$ cat src/rtl/uart_pkg.sv
// Shared definitions for the UART transmit arbitration logic.
package uart_pkg;

   typedef enum logic {
      IDLE = 1'b0,
      LOCK = 1'b1
   } arb_state_e;

   // Width of an index into n requesters; never narrower than one bit.
   function automatic int OwnerW(input int n);
      return (n > 1) ? $clog2(n) : 1;
   endfunction

   // Width of a counter that must be able to hold the value m.
   function automatic int BurstW(input int m);
      return (m > 0) ? $clog2(m + 1) : 1;
   endfunction

endpackage

$ cat src/rtl/uart_tx_arbiter_if.sv
// Producer-side and UART-FIFO-side handshake of the transmit arbiter.
// The slave modport is the arbiter's view; master is the environment's view.
interface uart_tx_arbiter_if #(
   parameter int NumReq     = 4,
   parameter int DataLength = 8
);

   logic [NumReq-1:0]                  i_req;
   logic [NumReq-1:0][DataLength-1:0]  i_data;
   logic [NumReq-1:0]                  i_last;
   logic [NumReq-1:0]                  o_gnt;
   logic                               o_tx_req;
   logic [DataLength-1:0]              o_tx_data;
   logic                               i_tx_rdy;

   modport slave (
      input  i_req,
      input  i_data,
      input  i_last,
      input  i_tx_rdy,
      output o_gnt,
      output o_tx_req,
      output o_tx_data
   );

   modport master (
      output i_req,
      output i_data,
      output i_last,
      output i_tx_rdy,
      input  o_gnt,
      input  o_tx_req,
      input  o_tx_data
   );

endinterface

$ cat src/rtl/uart_tx_arbiter_rr_pick.sv
// Combinational round-robin picker: returns the first asserted request at
// or above ptr, wrapping around, plus a flag saying whether any was found.
module rr_pick
   import uart_pkg::*;
#(
   parameter int NumReq = 4
) (
   input  logic [NumReq-1:0]          req,
   input  logic [OwnerW(NumReq)-1:0]  ptr,
   output logic [OwnerW(NumReq)-1:0]  idx,
   output logic                       valid
);

   localparam int IdxW = OwnerW(NumReq);

   logic [IdxW-1:0] cand;

   // Walk offsets from farthest to nearest so the nearest asserted request wins.
   always_comb begin
      valid = 1'b0;
      idx   = '0;
      cand  = '0;
      for (int i = NumReq - 1; i >= 0; i--) begin
         cand = IdxW'((int'(ptr) + i) % NumReq);
         if (req[cand]) begin
            valid = 1'b1;
            idx   = cand;
         end
      end
   end

endmodule

$ cat src/rtl/uart_tx_arbiter.sv
// Round-robin arbiter sharing the UART TX FIFO write port between several
// byte producers. A granted producer owns the port until it sends a byte
// flagged last or until it has sent MaxBurst bytes in this grant.
module uart_tx_arbiter
   import uart_pkg::*;
#(
   parameter int NumReq     = 4,
   parameter int DataLength = 8,
   parameter int MaxBurst   = 16
) (
   input  logic                       i_clk,
   input  logic                       i_rst,
   uart_tx_arbiter_if.slave           arb,
   output logic                       o_busy,
   output logic [OwnerW(NumReq)-1:0]  o_owner
);

   localparam int OwnerWidth = OwnerW(NumReq);
   localparam int BurstWidth = BurstW(MaxBurst);
   localparam logic [BurstWidth-1:0] BurstLast = BurstWidth'(MaxBurst - 1);
   localparam logic [OwnerWidth-1:0] LastIdx   = OwnerWidth'(NumReq - 1);

   arb_state_e              state_q, state_d;
   logic [OwnerWidth-1:0]   owner_q, owner_d;
   logic [OwnerWidth-1:0]   rr_ptr_q, rr_ptr_d;
   logic [BurstWidth-1:0]   burst_cnt_q, burst_cnt_d;

   logic [OwnerWidth-1:0]   pick_idx;
   logic                    pick_valid;
   logic                    tx_req;
   logic [DataLength-1:0]   tx_data;
   logic [NumReq-1:0]       gnt;

   rr_pick #(
      .NumReq (NumReq)
   ) u_rr_pick (
      .req   (arb.i_req),
      .ptr   (rr_ptr_q),
      .idx   (pick_idx),
      .valid (pick_valid)
   );

   // Next-state logic plus the combinational write strobe toward the FIFO.
   always_comb begin
      state_d     = state_q;
      owner_d     = owner_q;
      rr_ptr_d    = rr_ptr_q;
      burst_cnt_d = burst_cnt_q;
      tx_req      = 1'b0;
      tx_data     = '0;
      gnt         = '0;
      unique case (state_q)
         IDLE: begin
            if (pick_valid) begin
               owner_d     = pick_idx;
               burst_cnt_d = '0;
               state_d     = LOCK;
            end
         end
         LOCK: begin
            tx_req  = arb.i_req[owner_q] & arb.i_tx_rdy;
            tx_data = arb.i_data[owner_q];
            if (tx_req) begin
               gnt[owner_q] = 1'b1;
               burst_cnt_d  = burst_cnt_q + 1'b1;
               if (arb.i_last[owner_q] || (burst_cnt_q == BurstLast)) begin
                  state_d  = IDLE;
                  rr_ptr_d = (owner_q == LastIdx) ? '0 : owner_q + 1'b1;
               end
            end
         end
         default: state_d = IDLE;
      endcase
   end

   // State registers; reset abandons any message in flight immediately.
   always_ff @(posedge i_clk or posedge i_rst) begin
      if (i_rst) begin
         state_q     <= IDLE;
         owner_q     <= '0;
         rr_ptr_q    <= '0;
         burst_cnt_q <= '0;
      end else begin
         state_q     <= state_d;
         owner_q     <= owner_d;
         rr_ptr_q    <= rr_ptr_d;
         burst_cnt_q <= burst_cnt_d;
      end
   end

   // Drive the interface and status outputs from the combinational results.
   always_comb begin
      arb.o_tx_req  = tx_req;
      arb.o_tx_data = tx_data;
      arb.o_gnt     = gnt;
      o_busy        = (state_q == LOCK);
      o_owner       = owner_q;
   end

endmodule

$ cat src/flat_wrapper.sv
// flat-port wrapper written by rule: the top's interface ports become plain ports
module uart_tx_arbiter_flat import uart_pkg::*;
#(
   parameter int NumReq     = 4,
   parameter int DataLength = 8,
   parameter int MaxBurst   = 16
)
  (i_clk, i_rst, o_busy, o_owner, arb_i_req, arb_i_data, arb_i_last, arb_i_tx_rdy, arb_o_gnt, arb_o_tx_req, arb_o_tx_data);
  uart_tx_arbiter_if #(.NumReq(NumReq), .DataLength(DataLength)) arb_i ();
  input  logic i_clk;
  input  logic i_rst;
  output logic o_busy;
  output logic [OwnerW(NumReq)-1:0] o_owner;
  input wire logic [$bits(arb_i.i_req)-1:0] arb_i_req;
  input wire logic [$bits(arb_i.i_data)-1:0] arb_i_data;
  input wire logic [$bits(arb_i.i_last)-1:0] arb_i_last;
  input wire logic [$bits(arb_i.i_tx_rdy)-1:0] arb_i_tx_rdy;
  output wire logic [$bits(arb_i.o_gnt)-1:0] arb_o_gnt;
  output wire logic [$bits(arb_i.o_tx_req)-1:0] arb_o_tx_req;
  output wire logic [$bits(arb_i.o_tx_data)-1:0] arb_o_tx_data;
  assign arb_i.i_req = arb_i_req;
  assign arb_i.i_data = arb_i_data;
  assign arb_i.i_last = arb_i_last;
  assign arb_i.i_tx_rdy = arb_i_tx_rdy;
  assign arb_o_gnt = arb_i.o_gnt;
  assign arb_o_tx_req = arb_i.o_tx_req;
  assign arb_o_tx_data = arb_i.o_tx_data;
  uart_tx_arbiter #(.NumReq(NumReq), .DataLength(DataLength), .MaxBurst(MaxBurst)) u_core (.i_clk(i_clk), .i_rst(i_rst), .arb(arb_i), .o_busy(o_busy), .o_owner(o_owner));
endmodule
$ cat config.mk
export PLATFORM = asap7
export DESIGN_NAME = uart_tx_arbiter_flat
export DESIGN_NICKNAME = d
export VERILOG_FILES = /design/src/rtl/uart_pkg.sv /design/src/rtl/uart_tx_arbiter_if.sv /design/src/rtl/uart_tx_arbiter_rr_pick.sv /design/src/rtl/uart_tx_arbiter.sv /design/src/flat_wrapper.sv
export SDC_FILE = /design/constraint.sdc
export NUM_CORES = 1
export LEC_CHECK = 0
export BUFFER_PORTS_ARGS = -buffer_cell BUFx2_ASAP7_75t_R
export CAP_MARGIN = 20
export CORE_MARGIN = 1
export CORE_UTILIZATION = 44
export CORNER = WC
export DETAILED_ROUTE_END_ITERATION = 8
export HOLD_SLACK_MARGIN = 3.0
export PLACE_DENSITY = 0.87
export RECOVER_POWER = 25
export REMOVE_ABC_BUFFERS = 1
export SLEW_MARGIN = 20
export SYNTH_ARGS = -nofsm -noshare
export SYNTH_HDL_FRONTEND = slang
export SYNTH_HIERARCHICAL = 1
export SYNTH_MINIMUM_KEEP_SIZE = 0
export SYNTH_SLANG_ARGS = --single-unit
$ cat constraint.sdc
# times in ps, capacitances in fF
create_clock -name i_clk -period 383 [get_ports i_clk]
set_clock_uncertainty 5 [all_clocks]
set_input_delay 57.45 -clock i_clk [delete_from_list [all_inputs] [get_ports i_clk]]
set_output_delay 57.45 -clock i_clk [all_outputs]
set_load 5 [all_outputs]
---- Word level (Yosys, flattened, before mapping) ----
Cells that the tools add are included.
operators by class
  magnitude comparators ................... 6
  div/mod/pow operators ................... 0
  mux-type cells .......................... 36
  $add $sub $neg .......................... 5
  reduce and logical (&&, ||, !) cells .... 5
  multiply operators ...................... 0
  bitwise gates (word level) .............. 2
  shift operators ......................... 0
  equality and inequality tests ........... 4
operators by type and width
  kind                                                                                 count
  8-bit binary-select mux with 2-bit select                                            1
  8-bit two-way mux                                                                    2
  2-bit by 3-bit < comparator with 1-bit output, second input constant                 5
  1-bit two-way mux                                                                    15
  1-bit binary-select mux with 2-bit select                                            6
  2-bit two-way mux                                                                    5
  5-bit two-way mux                                                                    2
  5-bit case mux with 2 select lines                                                   1
  4-bit two-way mux                                                                    2
  5-bit by 1-bit adder with 5-bit output, second input constant                        1
  5-bit by 4-bit equality test with 1-bit output, second input constant                1
  2-bit by 1-bit adder with 2-bit output, second input constant                        2
  2-bit adder, second input constant                                                   2
  2-bit AND reduction                                                                  2
  3-bit AND reduction                                                                  1
  1-bit demux with 2-bit select                                                        1
  2-bit equality test, second input constant                                           1
  2-bit by 1-bit greater-or-equal comparator with 1-bit output, second input constant  1
  2-bit by 1-bit != test with 1-bit output, second input constant                      1
  2-bit != test, second input constant                                                 1
  1-bit case mux with 2 select lines                                                   1
  1-bit bitwise AND                                                                    1
  1-bit logical AND                                                                    1
  1-bit logical OR                                                                     1
  1-bit inverter                                                                       1
storage, ports and cells
  memories kept ........................... 0
  bits in read-only memories .............. 0
  flip-flop bits (word level) ............. 10
  latch bits .............................. 0
  logic and storage cells ................. 62
  output and inout bits ................... 16
  input port bits ......................... 43
  memory bits (writable) .................. 0

---- Depth between registers and ports, before layout ----
Gate-level depths: netlist (run 1).
  word-level depth ........................ 9
  gate-level depth with buffers ........... 7
  mapped depth without buffers ............ 5

---- Hierarchy ----
Netlist (run 1), hierarchy kept.
by module, submodules not included
  module           cells an instance  seq. area each (um^2)  instances  area an instance (um^2)
  uart_tx_arbiter  143                3.791                  1          15.980
  rr_pick          15                 0.000                  1          1.429

---- Least setup slack after synthesis (run 1) ----
Ideal clock, no wire load.
  path type ............................... register to output
  start ................................... reg u_core.owner_q[0], in the netlist u_core/o_owner[0]
  end ..................................... out arb_o_tx_data[2]
  data arrival time ....................... 357.1 ps
  cell stages (with the launch flop) ...... 8
  path buffers ............................ 4
  data required time ...................... 320.6 ps
  slack ................................... -36.6 ps
  path through ............................ DFFASRHQNx1 > BUFx6f > BUFx3 > BUFx3 > AND2x2 > AO21x1 > OA211x2 > BUFx2
between the ends
  cells in the longest elaborated chain, start to end .. 3
ends and longest elaborated chain
  item                                       RTL line               source
  start: declaration                         uart_tx_arbiter.sv:24  logic [OwnerWidth-1:0] owner_q, owner_d;
  start signal: assignment                   uart_tx_arbiter.sv:85  owner_q <= owner_d;
  8-bit binary-select mux with 2-bit select  uart_tx_arbiter.sv:62  tx_data = arb.i_data[owner_q];
  8-bit two-way mux (implied by the code)    uart_tx_arbiter.sv:62
  8-bit two-way mux                          uart_tx_arbiter.sv:52  unique case (state_q)
  end: declaration                           flat_wrapper.sv:20     output wire logic [$bits(arb_i.o_tx_data)-1:0] arb_o_tx_data;
No other way between the ends. The select of a mux whose other input is x is not followed.

---- Worst setup path after layout (run 1) ----
  start ................................... reg u_core.owner_q[0], in the netlist u_core/o_owner[0]
  end ..................................... out arb_o_tx_data[0]
The elaborated chain is that of the path after synthesis.

==> run summary, run 1 <==
Status: finished, violations left
Failing checks: negative setup slack
Main combinational cell family by area after synthesis: compound AO/OA/AOI/OAI gates
Diode count: 0
Adder-Cell Fraction of Synth Area: 0
FFs w/ async S/R, synth: 1.00
Rel. slew slack: 0.568
Setup CP Type: flop to output port
Routability Congestion: 0.486
Layout Nets: 284
Hold_ws: 19.7 ps
Area Growth Syn to Fin: 48.3%
Worst-path fanout max: 13
Row Count: 23
Tot GR Track Use: 0.0813
Worst path required time: 321 ps
Top_reg_cell synth: DFFASRHQNx1
Drt total wl: 448 um
Clock transition at path regs: 34 ps
Synthesized area: 17.4 um^2
CP endpoint kind: output port
Avg Cell Area, Syn: 0.110 um^2
Synth area leader: DFFASRHQNx1
Die width: 8.29 um
Setup tns final: -1120 ps
Slowest-stage cell, CP: DFFASRHQNx1
Max VDD drop: 3.80 mV
Dpl ws: -23.7 ps
Largest net degree at the start of global routing: 14
M4 routed WL: 40 um
Power per standard cell area: 14000 nW/um^2
Synth top area cells: DFFASRHQNx1, AO21x1, AND2x2
Clock Path Buffers: 2
Number of synthesized register bits: 10
Worst-Skew Late Latency: 60 ps
Max incr delay on CP: 110 ps
Achievable Freq: 2.16 GHz
H-tree Lvls: 1
Post-synth cell types: 28
DR DRC count: 0
Starting Density: 0.448
MaxCap Viol Count: 0
Post-synth top area share: 0.218
Hold Vio Cnt, Final: 0
Fin. max-slew vios: 0
Die area: 68.7 um^2
Most common cell in the netlist: AO21x1
Core Area: 38.9 um^2
Vias in the first global route: 1725
First-pass DRT Iterations: 3
XOR/XNOR Fraction of Synth Area: 0.0184
Gr ovfl total: 0
CP most frequent cell: BUFx6f
Critical Path Start: u_core/o_owner[0]
Routed vias/inst: 6.13
Fraction of layout cells with a size suffix above 1: 0.633
Ports: 59
DRT iter0 DRCs: 32
Vias: 1752
Yosys synthesis warning count: 34
Synthesized instance count: 158
Hold Crit Class: primary input to asynchronous set/reset pin
Die Height: 8.29 um
M3 routed WL: 219 um
Num CTS Buffers: 3
Leakage: 317 nW
Worst slew pin tran: 138 ps
Final ANT Viol Nets: 0
Complex-gate fraction of the synthesized area: 0.322
Final Cycle Share: 1.21
Top Metal Used: M5
CTS tree: done
HPWL Detailed: 363 um
Simple-Gate Fraction of Synth Area: 0.307
R2r startpoint: u_core/o_owner[0]
Clk sinks: 10
M2 wire length: 143 um
Crit path cell chain: BUFx6f > AND2x2 > AO21x1 > OR2x2 > OA211x2 > BUFx6f
Global-route wire length before repair: 707 um
Worst setup margin: -79.7 ps
Critical Path AT: 400 ps
Count of buffers from port buffering: 58
Setup repair after global routing missed its margin: yes
# setup viols final: 20
Root buf cell: BUFx2
Most instantiated cells after synthesis: AO21x1, AND2x2, INVx1
Seq/Total Area, Yosys: 0.218
Startpoint types: flop
Min Tclk post-route: 463 ps
DR WL/cell: 1.57 um
-- per-stage QoR --
step	instances	util	cell area (um^2)	power (mW)
after floorplan	148	-	16.2	0.227
after global placement	275	0.612	23.8	0.298
after detailed placement	275	0.612	23.8	0.301
after CTS	284	0.659	25.6	0.356
after global routing	286	0.664	25.8	0.372
final	286	0.664	25.8	0.361
-- power breakdown --
part           total [mW]  internal, mW  switching, mW
Sequential         0.0460        0.0390        0.00698
Combinational       0.293         0.160          0.133
Clock              0.0218        0.0131        0.00868
-- routing by layer --
metal	vias to the layer above	global-route usage
M7	-	0
M6	0	0
M5	0	0.0532
M4	49	0.0280
M3	139	0.163
M2	880	0.156
M1	684	-
-- worst max-delay path, delay by kind of cell (launching register included) --
family / cells / cell delay, ps
and+or+nand+nor: 2 / 67
DFF: 1 / 110
buffers and inverters: 2 / 78
AOI/OAI and AO/OA: 2 / 87
-- logic make-up (layout without fill, tap and decap cells) --
group	count (synthesis)	in the layout
AOI/OAI and AO/OA	53	53
xor gates and xnor gates	2	2
DFF	10	10
other	1	10
and+or+nand+nor	58	58
buffers and inverters	34	107
-- registers in the layout, indices dropped and copies added, names as in the netlist --
name                count
u_core/burst_cnt_q      5
u_core/o_busy           1
u_core/rr_ptr_q         2
u_core/o_owner          2
-- path summary, 6_finish.rpt --
kind	to	slack (ps)	depth (start not counted)
worst max register to register	u_core/rr_ptr_q[0]	-61	9
min in group i_clk	u_core/burst_cnt_q[2]	56	4
max in group asynchronous	u_core/o_owner[0]	317	2
worst max-delay path	arb_o_tx_data[0]	-80	6
worst min-delay path	u_core/o_busy	20	2
worst min register to register	u_core/burst_cnt_q[4]	107	2
-- final cells by class --
cell class | instances | area (um^2)
clock buffer | 4 | 0.394
fill | 227 | 13.1
inverter | 15 | 0.685
multi-input combinational | 113 | 11.4
sequential | 10 | 3.79
tap | 46 | 1.34
tie | 10 | 0.437
timing repair buffer | 88 | 7.76
-- timing repair --
action                     4_1_cts  5_1_grt
gates resized for setup         39        3
setup buffers                    5        2
hold buffers                     0        0
pin swaps                        5        4
setup endpoints to repair       20       21
-- cells in the final DEF, fill, tap and decap left out, drive strengths merged --
cell | synthesis | routed
OA211 | 11 | 11
BUF | 19 | 92
AOI22 | 1 | 1
AND2 | 21 | 21
NOR2 | 5 | 5
AO221 | 1 | 1
NAND2 | 10 | 10
OA21 | 4 | 4
AO32 | 3 | 3
XOR2 | 2 | 2
OR4 | 1 | 1
OR3 | 4 | 4
DFFASRHQN | 10 | 10
AOI21 | 3 | 3
INV | 15 | 15
OAI21 | 2 | 2
TIEHI | 1 | 10
OR2 | 9 | 9
OA22 | 4 | 4
AND4 | 1 | 1
AO21 | 24 | 24
AND3 | 7 | 7
(Power assumes the default switching activity.)
==> run 2: changes to the inputs <==
clock period = 410 ps   (was 383 ps; I/O delays follow)
==> run 2 against run 1 <==
Global-route usage about the same. First-iteration DRC count grew 3.1%. Clock power fell by 41%. Sequential power decreased by 5.7%. Total power shrank 11%. Combinational power shrank 9.2%. Via count shrank 5.0%. Routed wire length fell by 2.7%. Final area fell by 2.8%. The run still ends with negative setup slack unresolved.
==> run summary, run 2 (synthesis gave the netlist of run 1 again) <==
Status: finished, violations left
Failing checks: negative setup slack
Max reg flops: 5
Design Area, Final: 25.1 um^2
Starting Density: 0.448
Area Growth Syn to Fin: 44.1%
Max VDD drop: 3.25 mV
Power per standard cell area: 12800 nW/um^2
Drt total wl: 436 um
R2r startpoint: u_core/o_owner[0]
CP Depth: 6
Crit path cell chain: BUFx6f > AND2x2 > AO21x1 > OR2x2 > OA211x2 > BUFx6f
Worst-Skew Late Latency: 57 ps
Reg with most FFs: u_core/burst_cnt_q
Die width: 8.29 um
M2 wire length: 146 um
Ports: 59
Hold-fix buffers at CTS: 0
Dpl ws: -0.0293 ps
R2R depth: 8
Count of buffers from port buffering: 58
Row Count: 23
DRT iter0 DRCs: 33
Clk sinks: 10
DR DRC count: 0
Setup CP Type: flop to output port
DP Cell Count: 270
Worst path required time: 344 ps
CP most frequent cell: BUFx6f
Core Area: 38.9 um^2
M4 routed WL: 33 um
Seq pwr share: 0.135
P_sw: 136 uW
M3 routed WL: 216 um
Root buf cell: BUFx2
Critical Path AT: 405 ps
Vias: 1664
Worst-path fanout max: 8
CP bufs+invs: 2
Setup tns final: -878 ps
Min Tclk post-route: 472 ps
Clock transition at path regs: 27 ps
Reg-to-reg endpoint: u_core/burst_cnt_q[2]
Routed vias/inst: 5.96
Cell-internal power: 185 uW
Routability Congestion: 0.494
Fin. max-slew vios: 0
Die Height: 8.29 um
Setup repair after global routing missed its margin: yes
Placed cell area: 23.4 um^2
H-tree Lvls: 1
Hold_ws: 27.5 ps
Clock Power Share: 0.040
Fraction of layout cells with a size suffix above 1: 0.618
Final Instance Count excl. Fillers: 279
Final Cycle Share: 1.15
HPWL Detailed: 346 um
Critical path's top delay family: flip-flops
Most common cell after layout, fill and taps aside: BUFx2
Clock Path Buffers: 2
MaxCap Viol Count: 0
Switch share: 0.423
Rel. slew slack: 0.581
Startpoint types: flop
CTS tree: done
Hold Crit Class: primary input to asynchronous set/reset pin
Achievable Freq: 2.12 GHz
Num CTS Buffers: 3
Commonest cells after routing, fill and taps aside: BUFx2, AO21x1, AND2x2
Gr ovfl total: 0
Vias in the first global route: 1652
Hold Vio Cnt, Final: 0
Global-route wire length before repair: 713 um
Max incr delay on CP: 115 ps
Worst setup margin: -61.9 ps
Combinational power share: 0.825
Leakage: 304 nW
Largest net degree at the start of global routing: 22
Worst slew pin tran: 134 ps
R2r setup slk: -39 ps
# setup viols final: 19
CP endpoint kind: output port
Slowest-stage cell, CP: DFFASRHQNx1
Layout Nets: 278
First-pass DRT Iterations: 2
Tot GR Track Use: 0.0813
DR WL/cell: 1.56 um
Final ANT Viol Nets: 0
Diode count: 0
Die area: 68.7 um^2
## run 2: cell type report
| class | count | area [um^2] |
|---|---|---|
| Timing Repair Buffer | 82 | 7.09 |
| Inverter | 15 | 0.671 |
| Tie cell | 10 | 0.437 |
| Clock buffer | 3 | 0.219 |
| Multi-Input combinational cell | 113 | 11.5 |
| Fill cell | 214 | 13.8 |
| Sequential cell | 10 | 3.79 |
| Tap cell | 46 | 1.34 |
## run 2: routing by layer
metal / global-route usage / up-vias / part of all wire
M7: 0 / - / 0
M6: 0 / 0 / 0
M5: 0.0468 / 0 / 0.092
M4: 0.0207 / 51 / 0.076
M3: 0.167 / 105 / 0.50
M2: 0.164 / 837 / 0.33
M1: - / 671 / -
## run 2: worst max-delay path by stage
stage,start,end,slack (ps)
floorplan,u_core/o_owner[0],u_core/burst_cnt_q[1],-187
global placement,u_core/o_owner[0],arb_o_tx_data[1],3
detailed placement,u_core/o_owner[0],arb_o_tx_data[7],-0.03
CTS,u_core/o_owner[0],arb_o_gnt[3],-60
global route,u_core/o_owner[0],arb_o_gnt[3],-74
finish,u_core/o_owner[0],arb_o_tx_data[4],-62
## run 2: per-stage QoR
stage	utilization	power (mW)
after floorplan	-	0.212
after global placement	0.601	0.271
after detailed placement	0.601	0.274
after CTS	0.640	0.319
after global routing	0.645	0.333
final	0.645	0.322
## run 2: power by group through the flow
stage	clock network [mW]	logic, mW	registers, mW
after floorplan	0	0.159	0.0530
after global placement	0	0.228	0.0433
after detailed placement	0	0.230	0.0436
after CTS	0.0131	0.263	0.0435
after global routing	0.0138	0.275	0.0440
final	0.0128	0.266	0.0434
## run 2: repair_timing
item                       4_1_cts  5_1_grt
gates cloned                     1        0
setup buffers                    5        0
resized for setup               33        5
setup endpoints to repair       12       21
pin swaps                        2        2
==> run 3: changes to the inputs <==
CORE_MARGIN = 3   (was 1)
GPL_TIMING_DRIVEN = 0   (was not set)
==> run 3 against run 2 <==
The flow still finishes with violations (negative setup slack). Via count decreased by 0.24%. Final cell count fell by 3.9%. Die area grew 120%. Worst hold slack lost 4.5 ps. Combinational power is 2% lower. Highest routed layer unchanged.
==> run summary, run 3 (synthesis gave the netlist of run 1 again) <==
Worst slew pin tran: 133 ps
M3 routed WL: 281 um
Hold-fix buffers at CTS: 0
Gr ovfl total: 0
Critical Path AT: 419 ps
Final Instance Count excl. Fillers: 268
DRT iter0 DRCs: 46
Achievable Freq: 2.06 GHz
Row Count: 22
M2 wire length: 133 um
Hold Crit Class: primary input to asynchronous set/reset pin
# setup viols final: 19
Die Height: 12.3 um
R2r setup slk: -23 ps
Die width: 12.3 um
Final ANT Viol Nets: 0
Max reg flops: 5
Worst-Skew Late Latency: 59 ps
Drt total wl: 570 um
Reg with most FFs: u_core/burst_cnt_q
Critical path's top delay family: flip-flops
Status: finished, violations left
Setup tns final: -906 ps
Most common cell after layout, fill and taps aside: BUFx2
R2R depth: 8
DP Cell Count: 252
Commonest cells after routing, fill and taps aside: BUFx2, AO21x1, AND2x2
Clock transition at path regs: 32 ps
Startpoint types: flop
Rel. slew slack: 0.585
Min Tclk post-route: 486 ps
Crit path cell chain: BUFx6f > BUFx12f > AND2x2 > AO21x1 > OR2x2 > OA211x2 > BUFx6f
Worst path required time: 344 ps
HPWL Detailed: 456 um
Failing checks: negative setup slack
CP bufs+invs: 3
MaxCap Viol Count: 0
Largest net degree at the start of global routing: 22
CTS tree: done
Vias: 1660
Setup repair after global routing missed its margin: yes
Clock Path Buffers: 2
First-pass DRT Iterations: 3
Clk sinks: 10
Root buf cell: BUFx2
Max incr delay on CP: 106 ps
Fill cell count: 206
M4 routed WL: 62 um
Fin. max-slew vios: 0
R2r startpoint: u_core/o_owner[0]
Power per standard cell area: 13300 nW/um^2
Reg-to-reg endpoint: u_core/burst_cnt_q[1]
Ports: 59
Starting Density: 0.468
Area Growth Syn to Fin: 41.5%
Hold Vio Cnt, Final: 0
Fraction of layout cells with a size suffix above 1: 0.616
Worst-path fanout max: 6
Worst setup margin: -75.9 ps
Max VDD drop: 3.24 mV
Count of buffers from port buffering: 58
DR DRC count: 0
Num CTS Buffers: 3
Leakage: 300 nW
Routed vias/inst: 6.19
CP endpoint kind: output port
Layout Nets: 268
CP most frequent cell: BUFx6f
Global-route wire length before repair: 845 um
Setup CP Type: flop to output port
Tot GR Track Use: 0.0450
Slowest-stage cell, CP: DFFASRHQNx1
Final Cycle Share: 1.19
Core Area: 37.2 um^2
H-tree Lvls: 1
Hold_ws: 23.0 ps
Diode count: 0
DR WL/cell: 2.13 um
Vias in the first global route: 1650
Die area: 151 um^2
Routability Congestion: 0.477
## run 3: changes by cell type in the layout (fill, tap and decap cells not counted), sizes merged
cell	change
BUF	-9
## run 3: what timing repair did
action | CTS | global route
cloned | 1 | 0
pin swaps | 4 | 5
endpoints found under the setup margin | 24 | 20
resized for setup | 42 | 6
setup buffers | 10 | 2
## run 3: cell type report
cell class              instances  area, um^2  share of cell area
clock buffers                   4       0.394              0.0160
inverters                      15       0.758              0.0308
multi-input cells             113        11.5               0.467
flip-flops and latches         10        3.79               0.154
well taps                      44        1.28              0.0521
tie cells                      10       0.437              0.0178
repair buffers                 72        6.47               0.263
## run 3: report_power, final
part,internal [mW],switching (mW),total (mW),leakage (nW)
Sequential,0.0364,0.00877,0.0452,24.6
Combinational,0.139,0.122,0.261,269
Clock,0.0122,0.00789,0.0201,6.13
## run 3: metal layers
layer  global-route usage  share of wire  vias to the layer above
M6                      0              0                        0
M2                 0.0609           0.23                      842
M5                 0.0422           0.16                        0
M4                 0.0262           0.11                       48
M7                      0              0                        -
M1                      -              -                      652
M3                 0.0934           0.49                      118
## run 3: through the flow
| stage | total power [mW] | setup slack [ps] | utilization | area [um^2] |
|---|---|---|---|---|
| 6_report | 0.326 | -75.9 | 0.662 | 24.6 |
| 5_1_grt | 0.338 | -89.4 | 0.662 | 24.6 |
| 3_3_place_gp | 0.254 | -256 | 0.583 | 21.7 |
| 3_5_place_dp | 0.259 | -167 | 0.590 | 22.0 |
| 4_1_cts | 0.325 | -77.6 | 0.656 | 24.4 |
| 2_1_floorplan | 0.212 | -187 | - | 16.2 |
## run 3: worst max-delay path by stage
stage                           start                    end  slack (ps)  depth (start not counted)
CTS                 u_core/o_owner[0]       arb_o_tx_data[3]         -78                          7
finish              u_core/o_owner[0]       arb_o_tx_data[4]         -76                          7
global route        u_core/o_owner[0]           arb_o_tx_req         -89                          7
detailed placement  u_core/o_owner[0]           arb_o_tx_req        -167                          7
floorplan           u_core/o_owner[0]  u_core/burst_cnt_q[1]        -187                          5
global placement    u_core/o_owner[0]           arb_o_gnt[3]        -256                          5
